[config.mk]
export PLATFORM = asap7
export DESIGN_NAME = wave_channel_flat
export DESIGN_NICKNAME = d
export VERILOG_FILES = /design/src/rtl/gb_sound_pkg.sv /design/src/rtl/wave_channel_if.sv /design/src/rtl/wave_channel_freq_timer.sv /design/src/rtl/wave_channel.sv /design/src/flat_wrapper.sv
export SDC_FILE = /design/constraint.sdc
export NUM_CORES = 1
export LEC_CHECK = 0
export BUFFER_PORTS_ARGS = -buffer_cell BUFx2_ASAP7_75t_R
export CAP_MARGIN = 0
export CORE_MARGIN = 1.2
export CORE_UTILIZATION = 48
export CORNER = WC
export CTS_CLUSTER_SIZE = 25
export DETAILED_ROUTE_END_ITERATION = 6
export HOLD_SLACK_MARGIN = 3.0
export PLACE_DENSITY_LB_ADDON = 0.12
export SLEW_MARGIN = 25
export SYNTH_ARGS = -nofsm -noshare
export SYNTH_HDL_FRONTEND = slang
export SYNTH_HIERARCHICAL = 1
export SYNTH_MINIMUM_KEEP_SIZE = 0
export SYNTH_SLANG_ARGS = --single-unit
[constraint.sdc]
# times in ps, capacitances in fF
create_clock -name clk -period 700 [get_ports clk]
set_input_delay 210 -clock clk [delete_from_list [all_inputs] [get_ports clk]]
set_output_delay 210 -clock clk [all_outputs]
set_load 2 [all_outputs]
[src/rtl/gb_sound_pkg.sv]
// Shared definitions for the sound channels: volume codes, length limit,
// wave channel state encoding and the frequency-code to period conversion.
package gb_sound_pkg;

    localparam logic [1:0] VOL_MUTE    = 2'd0;
    localparam logic [1:0] VOL_FULL    = 2'd1;
    localparam logic [1:0] VOL_HALF    = 2'd2;
    localparam logic [1:0] VOL_QUARTER = 2'd3;

    localparam int LEN_MAX  = 256;
    localparam int PERIOD_W = 13;

    typedef enum logic {
        IDLE = 1'b0,
        PLAY = 1'b1
    } wave_state_e;

    // (2048 - f) * 2 written as 4096 - 2f so it fits 13 bits for every code.
    function automatic logic [PERIOD_W-1:0] freq_to_period(input logic [10:0] f);
        return 13'd4096 - {1'b0, f, 1'b0};
    endfunction

    function automatic logic [3:0] vol_shift(input logic [3:0] s, input logic [1:0] v);
        logic [3:0] r;
        case (v)
            VOL_MUTE:    r = 4'd0;
            VOL_FULL:    r = s;
            VOL_HALF:    r = s >> 1;
            VOL_QUARTER: r = s >> 2;
            default:     r = 4'd0;
        endcase
        return r;
    endfunction

endpackage

[src/rtl/wave_channel_if.sv]
// Register/stimulus bundle between the register file and the wave channel,
// plus the channel's sample and status back to the mixer side.
interface wave_channel_if #(
    parameter int TABLE_DEPTH = 32,
    parameter int LEN_BITS    = 8
);
    logic                     clk256;
    logic                     dacEnable;
    logic [LEN_BITS-1:0]      lenLoad;
    logic [1:0]               vol;
    logic [10:0]              freq;
    logic                     trigger;
    logic                     lenEnable;
    logic [4*TABLE_DEPTH-1:0] waveTable;
    logic [3:0]               out;
    logic                     active;

    modport master (
        output clk256, dacEnable, lenLoad, vol, freq, trigger, lenEnable, waveTable,
        input  out, active
    );

    modport slave (
        input  clk256, dacEnable, lenLoad, vol, freq, trigger, lenEnable, waveTable,
        output out, active
    );
endinterface

[src/rtl/wave_channel_freq_timer.sv]
// Loadable down-counter that paces wave table steps; pulses expire for one
// cycle when the count reaches 1 and reloads itself on that same cycle.
module wave_freq_timer
    import gb_sound_pkg::*;
#(
    parameter int W = PERIOD_W
) (
    input  logic         clk,
    input  logic         rst_n,
    input  logic         en,
    input  logic         load,
    input  logic [W-1:0] reload,
    output logic         expire
);
    localparam logic [W-1:0] ONE  = W'(1);
    localparam logic [W-1:0] ZERO = W'(0);

    logic [W-1:0] cnt_q;
    logic [W-1:0] cnt_d;

    // Next count: a load strobe overrides counting and suppresses expiry.
    always_comb begin
        cnt_d  = cnt_q;
        expire = 1'b0;
        if (load) begin
            cnt_d = reload;
        end else if (en) begin
            if (cnt_q == ONE) begin
                expire = 1'b1;
                cnt_d  = reload;
            end else if (cnt_q != ZERO) begin
                cnt_d = cnt_q - ONE;
            end else begin
                cnt_d = cnt_q;
            end
        end else begin
            cnt_d = cnt_q;
        end
    end

    // Count register.
    always_ff @(posedge clk or negedge rst_n) begin
        if (!rst_n) begin
            cnt_q <= ZERO;
        end else begin
            cnt_q <= cnt_d;
        end
    end
endmodule

[src/rtl/wave_channel.sv]
// Game Boy channel 3: steps through a 32 x 4-bit wave table at a programmable
// pitch, with volume shift, length timer and DAC power gating.
module wave_channel
    import gb_sound_pkg::*;
#(
    parameter int TABLE_DEPTH = 32,
    parameter int LEN_BITS    = 8
) (
    input  logic           clk,
    input  logic           rst_n,
    wave_channel_if.slave  bus
);
    localparam int POS_W = $clog2(TABLE_DEPTH);
    localparam int LEN_W = LEN_BITS + 1;
    localparam logic [LEN_W-1:0] LEN_FULL = LEN_W'(1) << LEN_BITS;
    localparam logic [LEN_W-1:0] LEN_ZERO = LEN_W'(0);
    localparam logic [LEN_W-1:0] LEN_ONE  = LEN_W'(1);

    wave_state_e        state_q,  state_d;
    logic [POS_W-1:0]   pos_q,    pos_d;
    logic [3:0]         sample_q, sample_d;
    logic [LEN_W-1:0]   len_q,    len_d;
    logic [3:0]         out_q,    out_d;
    logic               trig_q,   clk256_q, primed_q;

    logic               trig_rise_s;
    logic               tick_s;
    logic [POS_W-1:0]   pos_next_s;
    logic [3:0]         first_sample_s;
    logic [3:0]         next_sample_s;
    logic [LEN_W-1:0]   len_load_s;
    logic               timer_load_s;
    logic               timer_expire_s;

    // Edges only count once the detect flops have seen a real level after reset,
    // so a trigger held high across reset release is not a restart.
    assign trig_rise_s    = primed_q & bus.trigger & ~trig_q;
    assign tick_s         = primed_q & bus.clk256 & ~clk256_q;
    assign pos_next_s     = pos_q + POS_W'(1);
    assign first_sample_s = bus.waveTable[3:0];
    assign next_sample_s  = bus.waveTable[{pos_next_s, 2'b00} +: 4];
    assign len_load_s     = LEN_FULL - {1'b0, bus.lenLoad};

    wave_freq_timer #(.W(PERIOD_W)) u_timer (
        .clk    (clk),
        .rst_n  (rst_n),
        .en     (state_q == PLAY),
        .load   (timer_load_s),
        .reload (freq_to_period(bus.freq)),
        .expire (timer_expire_s)
    );

    // Channel FSM, table position, length counter and output staging.
    always_comb begin
        state_d      = state_q;
        pos_d        = pos_q;
        sample_d     = sample_q;
        len_d        = len_q;
        timer_load_s = 1'b0;

        if (tick_s && bus.lenEnable && (len_q != LEN_ZERO)) begin
            len_d = len_q - LEN_ONE;
        end else begin
            len_d = len_q;
        end

        case (state_q)
            IDLE: begin
                if (trig_rise_s && bus.dacEnable) begin
                    state_d      = PLAY;
                    pos_d        = {POS_W{1'b0}};
                    sample_d     = first_sample_s;
                    len_d        = len_load_s;
                    timer_load_s = 1'b1;
                end else begin
                    state_d = IDLE;
                end
            end
            PLAY: begin
                if (!bus.dacEnable) begin
                    state_d = IDLE;
                end else if (trig_rise_s) begin
                    state_d      = PLAY;
                    pos_d        = {POS_W{1'b0}};
                    sample_d     = first_sample_s;
                    len_d        = len_load_s;
                    timer_load_s = 1'b1;
                end else begin
                    if (timer_expire_s) begin
                        pos_d    = pos_next_s;
                        sample_d = next_sample_s;
                    end else begin
                        pos_d    = pos_q;
                        sample_d = sample_q;
                    end
                    if (bus.lenEnable && (len_d == LEN_ZERO)) begin
                        state_d = IDLE;
                    end else begin
                        state_d = PLAY;
                    end
                end
            end
            default: state_d = IDLE;
        endcase

        // Output trails the sample register by a cycle and is silenced on the
        // cycle the channel starts or stops.
        if ((state_q == PLAY) && (state_d == PLAY)) begin
            out_d = vol_shift(sample_q, bus.vol);
        end else begin
            out_d = 4'd0;
        end
    end

    // Channel state and output registers.
    always_ff @(posedge clk or negedge rst_n) begin
        if (!rst_n) begin
            state_q  <= IDLE;
            pos_q    <= {POS_W{1'b0}};
            sample_q <= 4'd0;
            len_q    <= LEN_ZERO;
            out_q    <= 4'd0;
            trig_q   <= 1'b0;
            clk256_q <= 1'b0;
            primed_q <= 1'b0;
        end else begin
            state_q  <= state_d;
            pos_q    <= pos_d;
            sample_q <= sample_d;
            len_q    <= len_d;
            out_q    <= out_d;
            trig_q   <= bus.trigger;
            clk256_q <= bus.clk256;
            primed_q <= 1'b1;
        end
    end

    assign bus.out    = out_q;
    assign bus.active = (state_q == PLAY);
endmodule

[src/flat_wrapper.sv]
// flat-port wrapper written by rule: the top's interface ports become plain ports
module wave_channel_flat import gb_sound_pkg::*;
#(
    parameter int TABLE_DEPTH = 32,
    parameter int LEN_BITS    = 8
)
  (clk, rst_n, bus_clk256, bus_dacEnable, bus_lenLoad, bus_vol, bus_freq, bus_trigger, bus_lenEnable, bus_waveTable, bus_out, bus_active);
  wave_channel_if #(.TABLE_DEPTH(TABLE_DEPTH), .LEN_BITS(LEN_BITS)) bus_i ();
  input  logic clk;
  input  logic rst_n;
  input wire logic [$bits(bus_i.clk256)-1:0] bus_clk256;
  input wire logic [$bits(bus_i.dacEnable)-1:0] bus_dacEnable;
  input wire logic [$bits(bus_i.lenLoad)-1:0] bus_lenLoad;
  input wire logic [$bits(bus_i.vol)-1:0] bus_vol;
  input wire logic [$bits(bus_i.freq)-1:0] bus_freq;
  input wire logic [$bits(bus_i.trigger)-1:0] bus_trigger;
  input wire logic [$bits(bus_i.lenEnable)-1:0] bus_lenEnable;
  input wire logic [$bits(bus_i.waveTable)-1:0] bus_waveTable;
  output wire logic [$bits(bus_i.out)-1:0] bus_out;
  output wire logic [$bits(bus_i.active)-1:0] bus_active;
  assign bus_i.clk256 = bus_clk256;
  assign bus_i.dacEnable = bus_dacEnable;
  assign bus_i.lenLoad = bus_lenLoad;
  assign bus_i.vol = bus_vol;
  assign bus_i.freq = bus_freq;
  assign bus_i.trigger = bus_trigger;
  assign bus_i.lenEnable = bus_lenEnable;
  assign bus_i.waveTable = bus_waveTable;
  assign bus_out = bus_i.out;
  assign bus_active = bus_i.active;
  wave_channel #(.TABLE_DEPTH(TABLE_DEPTH), .LEN_BITS(LEN_BITS)) u_core (.clk(clk), .rst_n(rst_n), .bus(bus_i));
endmodule
==> results of run 1 <==
==> final timing paths <==
check                                                         start                              endpoint  slack [ps]  cells past startpoint
worst max-delay path                                    bus_trigger  u_core/u_timer/cnt_q[11]$_DFFE_PN0P_         119                     10
worst min-delay path            u_core/u_timer/cnt_q[7]$_DFFE_PN0P_   u_core/u_timer/cnt_q[7]$_DFFE_PN0P_          84                      1
worst min register to register  u_core/u_timer/cnt_q[7]$_DFFE_PN0P_   u_core/u_timer/cnt_q[7]$_DFFE_PN0P_          84                      1
worst max register to register            u_core/primed_q$_DFF_PN0_  u_core/u_timer/cnt_q[11]$_DFFE_PN0P_         132                     10
min in group asynchronous                                     rst_n   u_core/u_timer/cnt_q[3]$_DFFE_PN0P_         155                      1
max in group asynchronous                                     rst_n             u_core/len_q[3]$_DFF_PN0_         398                      2
==> registers in the layout, summed over array words and instances, names as in the netlist <==
| name | flops |
|---|---|
| u_core/bus.out | 4 |
| u_core/sample_q | 4 |
| u_core/trig_q | 1 |
| u_core/len_q | 9 |
| u_core/clk256_q | 1 |
| u_core/bus.active | 1 |
| u_core/primed_q | 1 |
| u_core/pos_q | 5 |
| u_core/u_timer/cnt_q | 13 |
==> per-stage QoR <==
stage	hold WS [ps]	area (µm²)	setup WS [ps]	utilization [%]	std cells
after floorplan	79.9	61.5	0.0782	-	526
after global placement	84.3	73.5	42.7	61.5	749
after detailed placement	84.1	73.5	35.6	61.5	749
after CTS	84.3	74.4	125	62.2	757
after global routing	87.7	74.4	106	62.2	757
final	83.8	74.4	119	62.2	757
==> cells by family after synthesis <==
group	count (synthesis)	synth area share, %
XOR/XNOR	18	4.85
buffers and inverters	82	8.82
flip-flops	39	24.7
other	3	0.219
AO/OA/AOI/OAI	160	32.1
AND/OR/NAND/NOR	186	29.3
==> layout make-up <==
class / count / area [µm²]
clock buffers: 8 / 0.860
fillers: 705 / 45.2
inverters: 52 / 2.33
well taps: 80 / 2.33
multi-input cells: 364 / 39.6
repair buffers: 173 / 12.6
tie cells: 41 / 1.79
flip-flops and latches: 39 / 14.8
==> power breakdown <==
| part | internal [W] | total, W | switching, W |
|---|---|---|---|
| logic | 0.0000458 | 0.0000829 | 0.0000364 |
| registers | 0.0000558 | 0.0000691 | 0.0000132 |
| clock network | 0.0000169 | 0.0000338 | 0.0000168 |
| total | 0.000119 | 0.000186 | 0.0000664 |
==> layout by cell type, fill, tap and decap left out, types with 7 or more instances in the layout <==
cell         count
AO21x1          48
NAND2x1         17
OR2x2           16
OAI21x1         16
AND3x1          33
AOI22x1         10
OR3x1           29
AO221x1         18
TIEHIx1         40
AO32x1          22
OA211x2          8
OA222x2          7
BUFx2          175
OA21x2           8
AOI21x1          7
AND4x1           8
OR4x1           10
INVx1           49
AND2x2          46
NOR2x1          12
DFFASRHQNx1     39
XOR2x2          10
XNOR2x2          7
==> layer usage <==
| layer | GRT usage [%] | part of all wire (%) |
|---|---|---|
| M2 | 22.5 | 36 |
| M3 | 19.1 | 44 |
| M4 | 5.62 | 14 |
| M5 | 3.90 | 5.6 |
| M6 | 0 | 0 |
| M7 | 0 | 0 |
==> run_results.csv, run 1 <==
group,metric,value,unit
outcome,status,"finished, final reports clean",
floorplanning,start_util,50.0,%
setup_path,startpoint_type,"input pin",
cts,clock_latency,82,ps
cts,cts_tree,"done",
finish,num_antenna_cells,0,
run,cap_violations,0,
synthesis,synth.yosys.seq_area_share,24.7,%
setup_path,crit_required,750,ps
synthesis,synth_flop_cell,"DFFASRHQNx1",
setup_path,path_common_cell,"BUFx2",
cts,root_buffer,"BUFx4",
synthesis,yosys_register_bits,39,
sta,fin_crit_sh,83.0,%
sta,tightest_slew,190,ps
routing,via_count,5529,
cts,numCtsBuffers,5,
sta,max_freq,1720,MHz
routing,wl_per_cell,2.09,µm
sta,slew_headroom,40.5,%
placed_design,hpwl,1310,µm
grt,grt_remaining_overflow,0,
synthesis,synth_common_cells,"INVx1, AO21x1, AND2x2, DFFASRHQNx1, AND3x1",
setup_path,worstPathMaxFanout,14,
floorplanning,core-area,120,µm²
synthesis,yosys_warnings,34,
floorplanning,fp-row-count,40,
finish,syn_to_final_growth,24.3,%
floorplanning,chipHeight,13.6,µm
min_path,min_path_type,"reg2reg",
routing,via_per_inst,7.30,
sta,final_hold_viol_count,0,
sta,rsz0062_at_grt,"no",
sta,setup_tns,0,ps
sta,finClkSkew,6.70,ps
routing,drt_iter0_markers,172,
setup_path,end_kind,"flip-flop",
setup_path,path_class,"in2reg",
synthesis,synthDistinctLibCells,42,
setup_path,crit_buf_inv,4,
grt,grt_pass1_vias,5221,
routing,drt-pass1-iter-count,4,
synthesis,yosysMostFrequentCell,"INVx1",
pwr,ir_drop,1670,µV
routing,wl_m4,229,µm
synthesis,ys_top_cells_by_area,"DFFASRHQNx1, AO21x1, AND2x2",
routing,m3WireLength,699,µm
cts,hold_buffers,0,
floorplanning,die_area,184,µm²
cts,path_clk_slew,34,ps
synthesis,async_reset_ff_share,100,%
routing,wl_m2,567,µm
floorplanning,io_pins,160,
synthesis,synth.avg_cell_area,0.123,µm²
grt,grt_first_pass_wirelength,2480,µm
sta,slew_viol_final,0,
grt,track_usage,10.3,%
finish,layout-drive-gt1-share,44.0,%
synthesis,syn_inst,488,
cts,htree_levels,2,
routing,routed_wl,1590,µm
cts,cts_setup_buffers,0,
synthesis,synth_top_area_cell,"DFFASRHQNx1",
finish,layout.nets,831,
cts,cts_buffer_depth,2,
setup_path,crit_family,"simple AND/OR/NAND/NOR gates",
placed_design,place_congestion,0.557,
synthesis,synth_area,59.8,µm²
placed_design,io_buffers,159,
grt,grt_start_max_net_pins,31,
sta,setup_viol,0,
setup_path,crit_chain,"BUFx2, AND3x1, NAND2x2, INVx3, INVx1, AND5x2, NOR2x1, BUFx2, OAI21x1, AOI22x1",
pwr,p_leak,770,nW
routing,ant_nets,0,
cts,cts.repair.resized,0,
floorplanning,die_w,13.6,µm
pwr,totalPowerFinal,0.000186,W
sta,period_needed,581,ps
pwr,cellPowerDensity,2500,nW/µm²
setup_path,critical_path_arrival,631,ps
setup_path,slowest_delay,71,ps
setup_path,slowest_stage,"NOR2x1",
routing,drc,0,
cts,cts.sinks,39,
synthesis,synth.top_cell.area_share,24.7,%
(Power assumes the default switching activity.)
==> inputs of run 2 (changes only) <==
- CORE_UTILIZATION: 48 -> 53
- clock period: 700 -> 593 ps (I/O delays scaled with it)
==> run_results.csv, run 2 (synthesis results as in run 1) <==
group,metric,value,unit
outcome,status,"finished, final reports clean",
pwr,p_leak,799,nW
routing,m3WireLength,726,µm
finish,layout.nets,841,
floorplanning,die_area,170,µm²
pwr,seqPwrFrac,37.1,%
setup_path,r2r_cells,7,
cts,cts_setup_buffers,0,
sta,final_hold_viol_count,0,
finish,mostFrequentLayoutCell,"BUFx2",
pwr,sw_frac_of_total,36.4,%
cts,cts_tree,"done",
pwr,pwr-share-clk,17.6,%
routing,drt-pass1-iter-count,4,
cts,cts.sinks,39,
placed_design,io_buffers,159,
floorplanning,start_util,55.4,%
setup_path,crit_required,677,ps
pwr,totalPowerFinal,0.000218,W
setup_path,slowest_delay,130,ps
finish,largest_reg_flops,13,
floorplanning,io_pins,160,
placed_design,hpwl,1300,µm
cts,cts_buffer_depth,2,
finish,regMostFlops,"u_core/u_timer/cnt_q",
pwr,ir_drop,1820,µV
cts,root_buffer,"BUFx2",
routing,wl_per_cell,2.05,µm
floorplanning,core-area,108,µm²
setup_path,critical_path_arrival,618,ps
cts,path_clk_slew,55,ps
setup_path,crit_chain,"BUFx5, OA21x2, OR3x1, AO221x1, AND3x1, OR4x1, OA211x2",
finish,fin_area,75.2,µm²
grt,grt_first_pass_wirelength,2470,µm
routing,routed_wl,1570,µm
finish,layout-drive-gt1-share,45.1,%
setup_path,end_kind,"flip-flop",
setup_path,worstPathMaxFanout,55,
finish,most-common-layout-cells,"BUFx2, INVx1, AO21x1, AND2x2, TIEHIx1",
finish,num_antenna_cells,0,
sta,fin_worst_hold_slack,84.1,ps
grt,grt_remaining_overflow,0,
pwr,cellPowerDensity,2900,nW/µm²
sta,finClkSkew,10.5,ps
run,cap_violations,0,
placed_design,placed_area,74.4,µm²
placed_design,place_congestion,0.576,
routing,via_count,5573,
routing,via_per_inst,7.30,
cts,cts.repair.resized,0,
routing,drt_iter0_markers,131,
setup_path,path_class,"reg2reg",
sta,period_needed,534,ps
sta,slew_viol_final,0,
sta,tightest_slew,208,ps
finish,largestRegisters,"u_core/u_timer/cnt_q x13, u_core/len_q x9, u_core/pos_q x5",
grt,track_usage,11.1,%
routing,ant_nets,0,
grt,grt_pass1_vias,5387,
pwr,p_int,0.000138,W
cts,htree_levels,2,
routing,drc,0,
sta,fin_crit_sh,90.1,%
sta,slew_headroom,35.0,%
finish,fillers,615,
pwr,combPwrFrac,45.3,%
setup_path,startpoint_type,"flip-flop",
min_path,min_path_type,"reg2reg",
routing,wl_m2,547,µm
floorplanning,die_w,13.0,µm
sta,setup_tns,0,ps
setup_path,slowest_stage,"DFFASRHQNx1",
setup_path,crit_buf_inv,1,
routing,wl_m4,208,µm
setup_path,cp.depth,7,
finish,syn_to_final_growth,25.7,%
sta,rsz0062_at_grt,"no",
sta,setup_viol,0,
grt,grt_start_max_net_pins,56,
floorplanning,fp-row-count,38,
cts,clock_latency,84,ps
setup_path,crit_family,"compound AO/OA/AOI/OAI gates",
pwr,p_switching,0.0000795,W
floorplanning,chipHeight,13.0,µm
finish,final_core_util,69.6,%
cts,numCtsBuffers,5,
min_path,hold_depth,1,
sta,max_freq,1870,MHz
cts,hold_buffers,0,
run 2: layout make-up:
class	count	area (µm²)	share of cell area [%]
Multi-Input combinational cell	364	39.7	52.7
Sequential cell	39	14.8	19.7
Timing Repair Buffer	183	13.6	18.0
Inverter	52	2.39	3.18
Tap cell	76	2.22	2.95
Tie cell	41	1.79	2.38
Clock buffer	7	0.744	0.988
Clock inverter	1	0.0729	0.0969
run 2: layer usage:
metal	up-vias	track usage, %	part of all wire [%]
M1	2157	-	-
M7	-	0	0
M5	0	3.88	5.3
M3	431	21.7	46
M2	2901	23.5	35
M4	84	5.67	13
M6	0	0	0
run 2: power groups by stage:
stage | registers (W) | clock network (W) | logic [W]
after global routing | 0.0000822 | 0.0000405 | 0.000104
final | 0.0000809 | 0.0000384 | 0.0000989
after CTS | 0.0000809 | 0.0000383 | 0.0000985
after floorplan | 0.0000801 | 0 | 0.0000781
after detailed placement | 0.0000822 | 0 | 0.0000982
after global placement | 0.0000823 | 0 | 0.0000969
run 2: path summary, 6_finish.rpt:
| kind | startpoint | to | slack, ps |
|---|---|---|---|
| worst max-delay path | u_core/pos_q[0]$_DFFE_PN0P_ | u_core/sample_q[2]$_DFFE_PN0P_ | 59 |
| worst min-delay path | u_core/sample_q[1]$_DFFE_PN0P_ | u_core/sample_q[1]$_DFFE_PN0P_ | 84 |
| worst max register to register | u_core/pos_q[0]$_DFFE_PN0P_ | u_core/sample_q[2]$_DFFE_PN0P_ | 59 |
| worst min register to register | u_core/sample_q[1]$_DFFE_PN0P_ | u_core/sample_q[1]$_DFFE_PN0P_ | 84 |
| max in group asynchronous | rst_n | u_core/sample_q[3]$_DFFE_PN0P_ | 324 |
| min in group asynchronous | rst_n | u_core/u_timer/cnt_q[2]$_DFFE_PN0P_ | 121 |
run 2: metrics by stage:
step | setup slack [ps] | instances
floorplan | -3.93 | 526
global route | 40.9 | 763
global placement | 9.47 | 755
finish | 59.0 | 763
CTS | 57.9 | 763
detailed placement | -1.53 | 755
run 2: worst register-to-register path, stage by stage (launching register included):
cell and delay [ps]:
DFFASRHQNx1 130, BUFx5 84, OA21x2 85, OR3x1 50, AO221x1 47, AND3x1 26, OR4x1 59, OA211x2 55
==> inputs of run 3 (changes only) <==
- ABC_AREA: not set -> 1
- CORE_UTILIZATION: 53 -> 54
==> run_results.csv, run 3 <==
group,metric,value,unit
synthesis,yosys_warnings,34,
cts,numCtsBuffers,5,
synthesis,synth_area,67.1,µm²
sta,slew_headroom,35.9,%
sta,max_freq,1770,MHz
setup_path,worstPathMaxFanout,11,
setup_path,path_class,"reg2reg",
finish,multi_input_area,46.4,µm²
cts,clock_latency,82,ps
pwr,ir_drop,3820,µV
floorplanning,die_area,184,µm²
floorplanning,fp-row-count,40,
finish,largest_reg_flops,13,
grt,grt_start_max_net_pins,33,
placed_design,io_buffers,159,
sta,final_hold_viol_count,0,
setup_path,r2r_cells,9,
synthesis,synth.avg_cell_area,0.118,µm²
sta,rsz0062_at_grt,"no",
synthesis,synth_flop_cell,"DFFASRHQNx1",
grt,grt_pass1_vias,5526,
setup_path,timing.rr.end,"u_core/sample_q[0]$_DFFE_PN0P_",
placed_design,place_congestion,0.561,
cts,cts_tree,"done",
finish,num_antenna_cells,0,
finish,layout-drive-gt1-share,37.5,%
run,cap_violations,0,
finish,syn_to_final_growth,22.8,%
synthesis,syn_inst,568,
routing,via_per_inst,6.60,
cts,htree_levels,2,
setup_path,slowest_stage,"DFFASRHQNx1",
grt,grt_first_pass_wirelength,2560,µm
synthesis,synth_top_area_cell,"DFFASRHQNx1",
cts,hold_buffers,0,
synthesis,ys_top_cells_by_area,"DFFASRHQNx1, NAND2x1, OAI21x1",
sta,setup_tns,0,ps
placed_design,hpwl,1380,µm
setup_path,critical_path_arrival,617,ps
synthesis,synth.top_cell.area_share,22.0,%
setup_path,crit_required,646,ps
finish,layout.nets,917,
floorplanning,die_w,13.5,µm
synthesis,async_reset_ff_share,100,%
finish,most-common-layout-cells,"BUFx2, NAND2x1, INVx1, NOR2x1, OAI21x1",
pwr,cellPowerDensity,3890,nW/µm²
routing,ant_nets,0,
sta,setup_viol,0,
floorplanning,start_util,56.1,%
setup_path,path_common_cell,"AOI21x1",
routing,drc,0,
routing,drt_iter0_markers,60,
synthesis,synth_common_cells,"NAND2x1, INVx1, NOR2x1, OAI21x1, AO21x1",
synthesis,yosys_register_bits,39,
finish,regMostFlops,"u_core/u_timer/cnt_q",
sta,fin_crit_sh,95.2,%
finish,largestRegisters,"u_core/u_timer/cnt_q x13, u_core/len_q x9, u_core/pos_q x5",
synthesis,synthDistinctLibCells,36,
sta,period_needed,565,ps
synthesis,synth.yosys.seq_area_share,22.0,%
routing,wl_per_cell,1.89,µm
cts,cts_buffer_depth,2,
grt,track_usage,10.6,%
routing,via_count,5567,
finish,final_core_util,69.0,%
min_path,min_path_type,"in2async",
cts,path_clk_slew,37,ps
finish,mostFrequentLayoutCell,"BUFx2",
finish,fillers,682,
cts,root_buffer,"BUFx4",
floorplanning,core-area,120,µm²
finish,regArea,14.8,µm²
setup_path,slowest_delay,139,ps
setup_path,r2r_slack,28,ps
sta,finClkSkew,5.75,ps
sta,slew_viol_final,0,
pwr,p_leak,861,nW
routing,routed_wl,1590,µm
setup_path,startpoint_type,"flip-flop",
setup_path,r2r-start,"u_core/pos_q[1]$_DFFE_PN0P_",
sta,tightest_slew,205,ps
routing,drt-pass1-iter-count,2,
setup_path,crit_chain,"NOR2x2, AND2x4, XOR2x2, INVx1, AOI21x1, AOI21x1, AOI21x1, NAND2x1, AOI21x1",
synthesis,yosysMostFrequentCell,"NAND2x1",
outcome,status,"finished, final reports clean",
cts,cts_setup_buffers,0,
grt,grt_remaining_overflow,0,
setup_path,end_kind,"flip-flop",
sta,fin_worst_hold_slack,84.7,ps
floorplanning,io_pins,160,
floorplanning,chipHeight,13.5,µm
cts,cts.sinks,39,
cts,cts.repair.resized,0,
run 3: cell types whose count changed in the layout (fill, tap and decap cells not counted), moves of 17 or more:
cell | previous run | this run
NAND2x1 | 17 | 73
OAI21x1 | 16 | 48
AND3x1 | 33 | 16
AOI21x1 | 7 | 34
AO221x1 | 18 | 0
NOR2x1 | 12 | 48
run 3: worst max path at each step:
stage                                start                                    to  depth (start not counted)
3_3_place_gp                   bus_freq[0]  u_core/u_timer/cnt_q[11]$_DFFE_PN0P_                         13
2_1_floorplan                  bus_trigger           u_core/pos_q[0]$_DFFE_PN0P_                         10
3_5_place_dp                   bus_freq[0]  u_core/u_timer/cnt_q[11]$_DFFE_PN0P_                         13
5_1_grt        u_core/pos_q[1]$_DFFE_PN0P_        u_core/sample_q[1]$_DFFE_PN0P_                          9
6_report       u_core/pos_q[1]$_DFFE_PN0P_        u_core/sample_q[0]$_DFFE_PN0P_                          9
4_1_cts        u_core/pos_q[1]$_DFFE_PN0P_        u_core/sample_q[1]$_DFFE_PN0P_                          9
run 3: logic make-up (layout without fill, tap and decap cells):
family	Yosys count	after routing	synth area share, %
and+or+nand+nor	217	217	30.7
other	3	41	0.196
buffers and inverters	94	251	8.69
xor gates and xnor gates	22	22	5.26
DFF	39	39	22.0
AOI/OAI and AO/OA	193	193	33.1
run 3: layout make-up:
| type | instances | share of cell area (%) |
|---|---|---|
| Multi-Input combinational cell | 432 | 56.3 |
| Tap cell | 80 | 2.83 |
| Timing Repair Buffer | 175 | 16.0 |
| Clock buffer | 7 | 0.955 |
| Sequential cell | 39 | 17.9 |
| Tie cell | 41 | 2.18 |
| Clock inverter | 1 | 0.106 |
| Inverter | 68 | 3.71 |
run 3: where the power goes:
group	switching [W]	internal (W)	total [W]
Sequential	0.0000235	0.0000726	0.0000961
Clock	0.0000206	0.0000194	0.0000400
Combinational	0.0000988	0.0000853	0.000185
Total	0.000143	0.000177	0.000321
run 3: through the flow:
| step | cell area, µm² | total power (W) | setup slack (ps) | cells |
|---|---|---|---|---|
| after detailed placement | 81.2 | 0.000282 | 9.87 | 833 |
| after CTS | 82.0 | 0.000321 | 31.2 | 841 |
| final | 82.4 | 0.000321 | 28.4 | 843 |
| after global routing | 82.4 | 0.000334 | 5.65 | 843 |
| after floorplan | 68.8 | 0.000252 | 5.16 | 606 |
| after global placement | 81.2 | 0.000278 | 21.7 | 833 |
run 3: worst max-delay path, delay by kind of cell, from the launching register on:
family | cells | cell delay [ps]
AND/OR/NAND/NOR | 3 | 124
flip-flops | 1 | 139
buffers and inverters | 1 | 76
XOR/XNOR | 1 | 92
AO/OA/AOI/OAI | 4 | 101
run 3: routing by layer:
layer	vias to the layer above	GRT usage, %	wire [µm]
M5	0	3.17	70
M1	2250	-	-
M3	364	21.0	747
M4	64	6.56	222
M6	0	0	0
M2	2889	21.3	552
M7	-	0	0
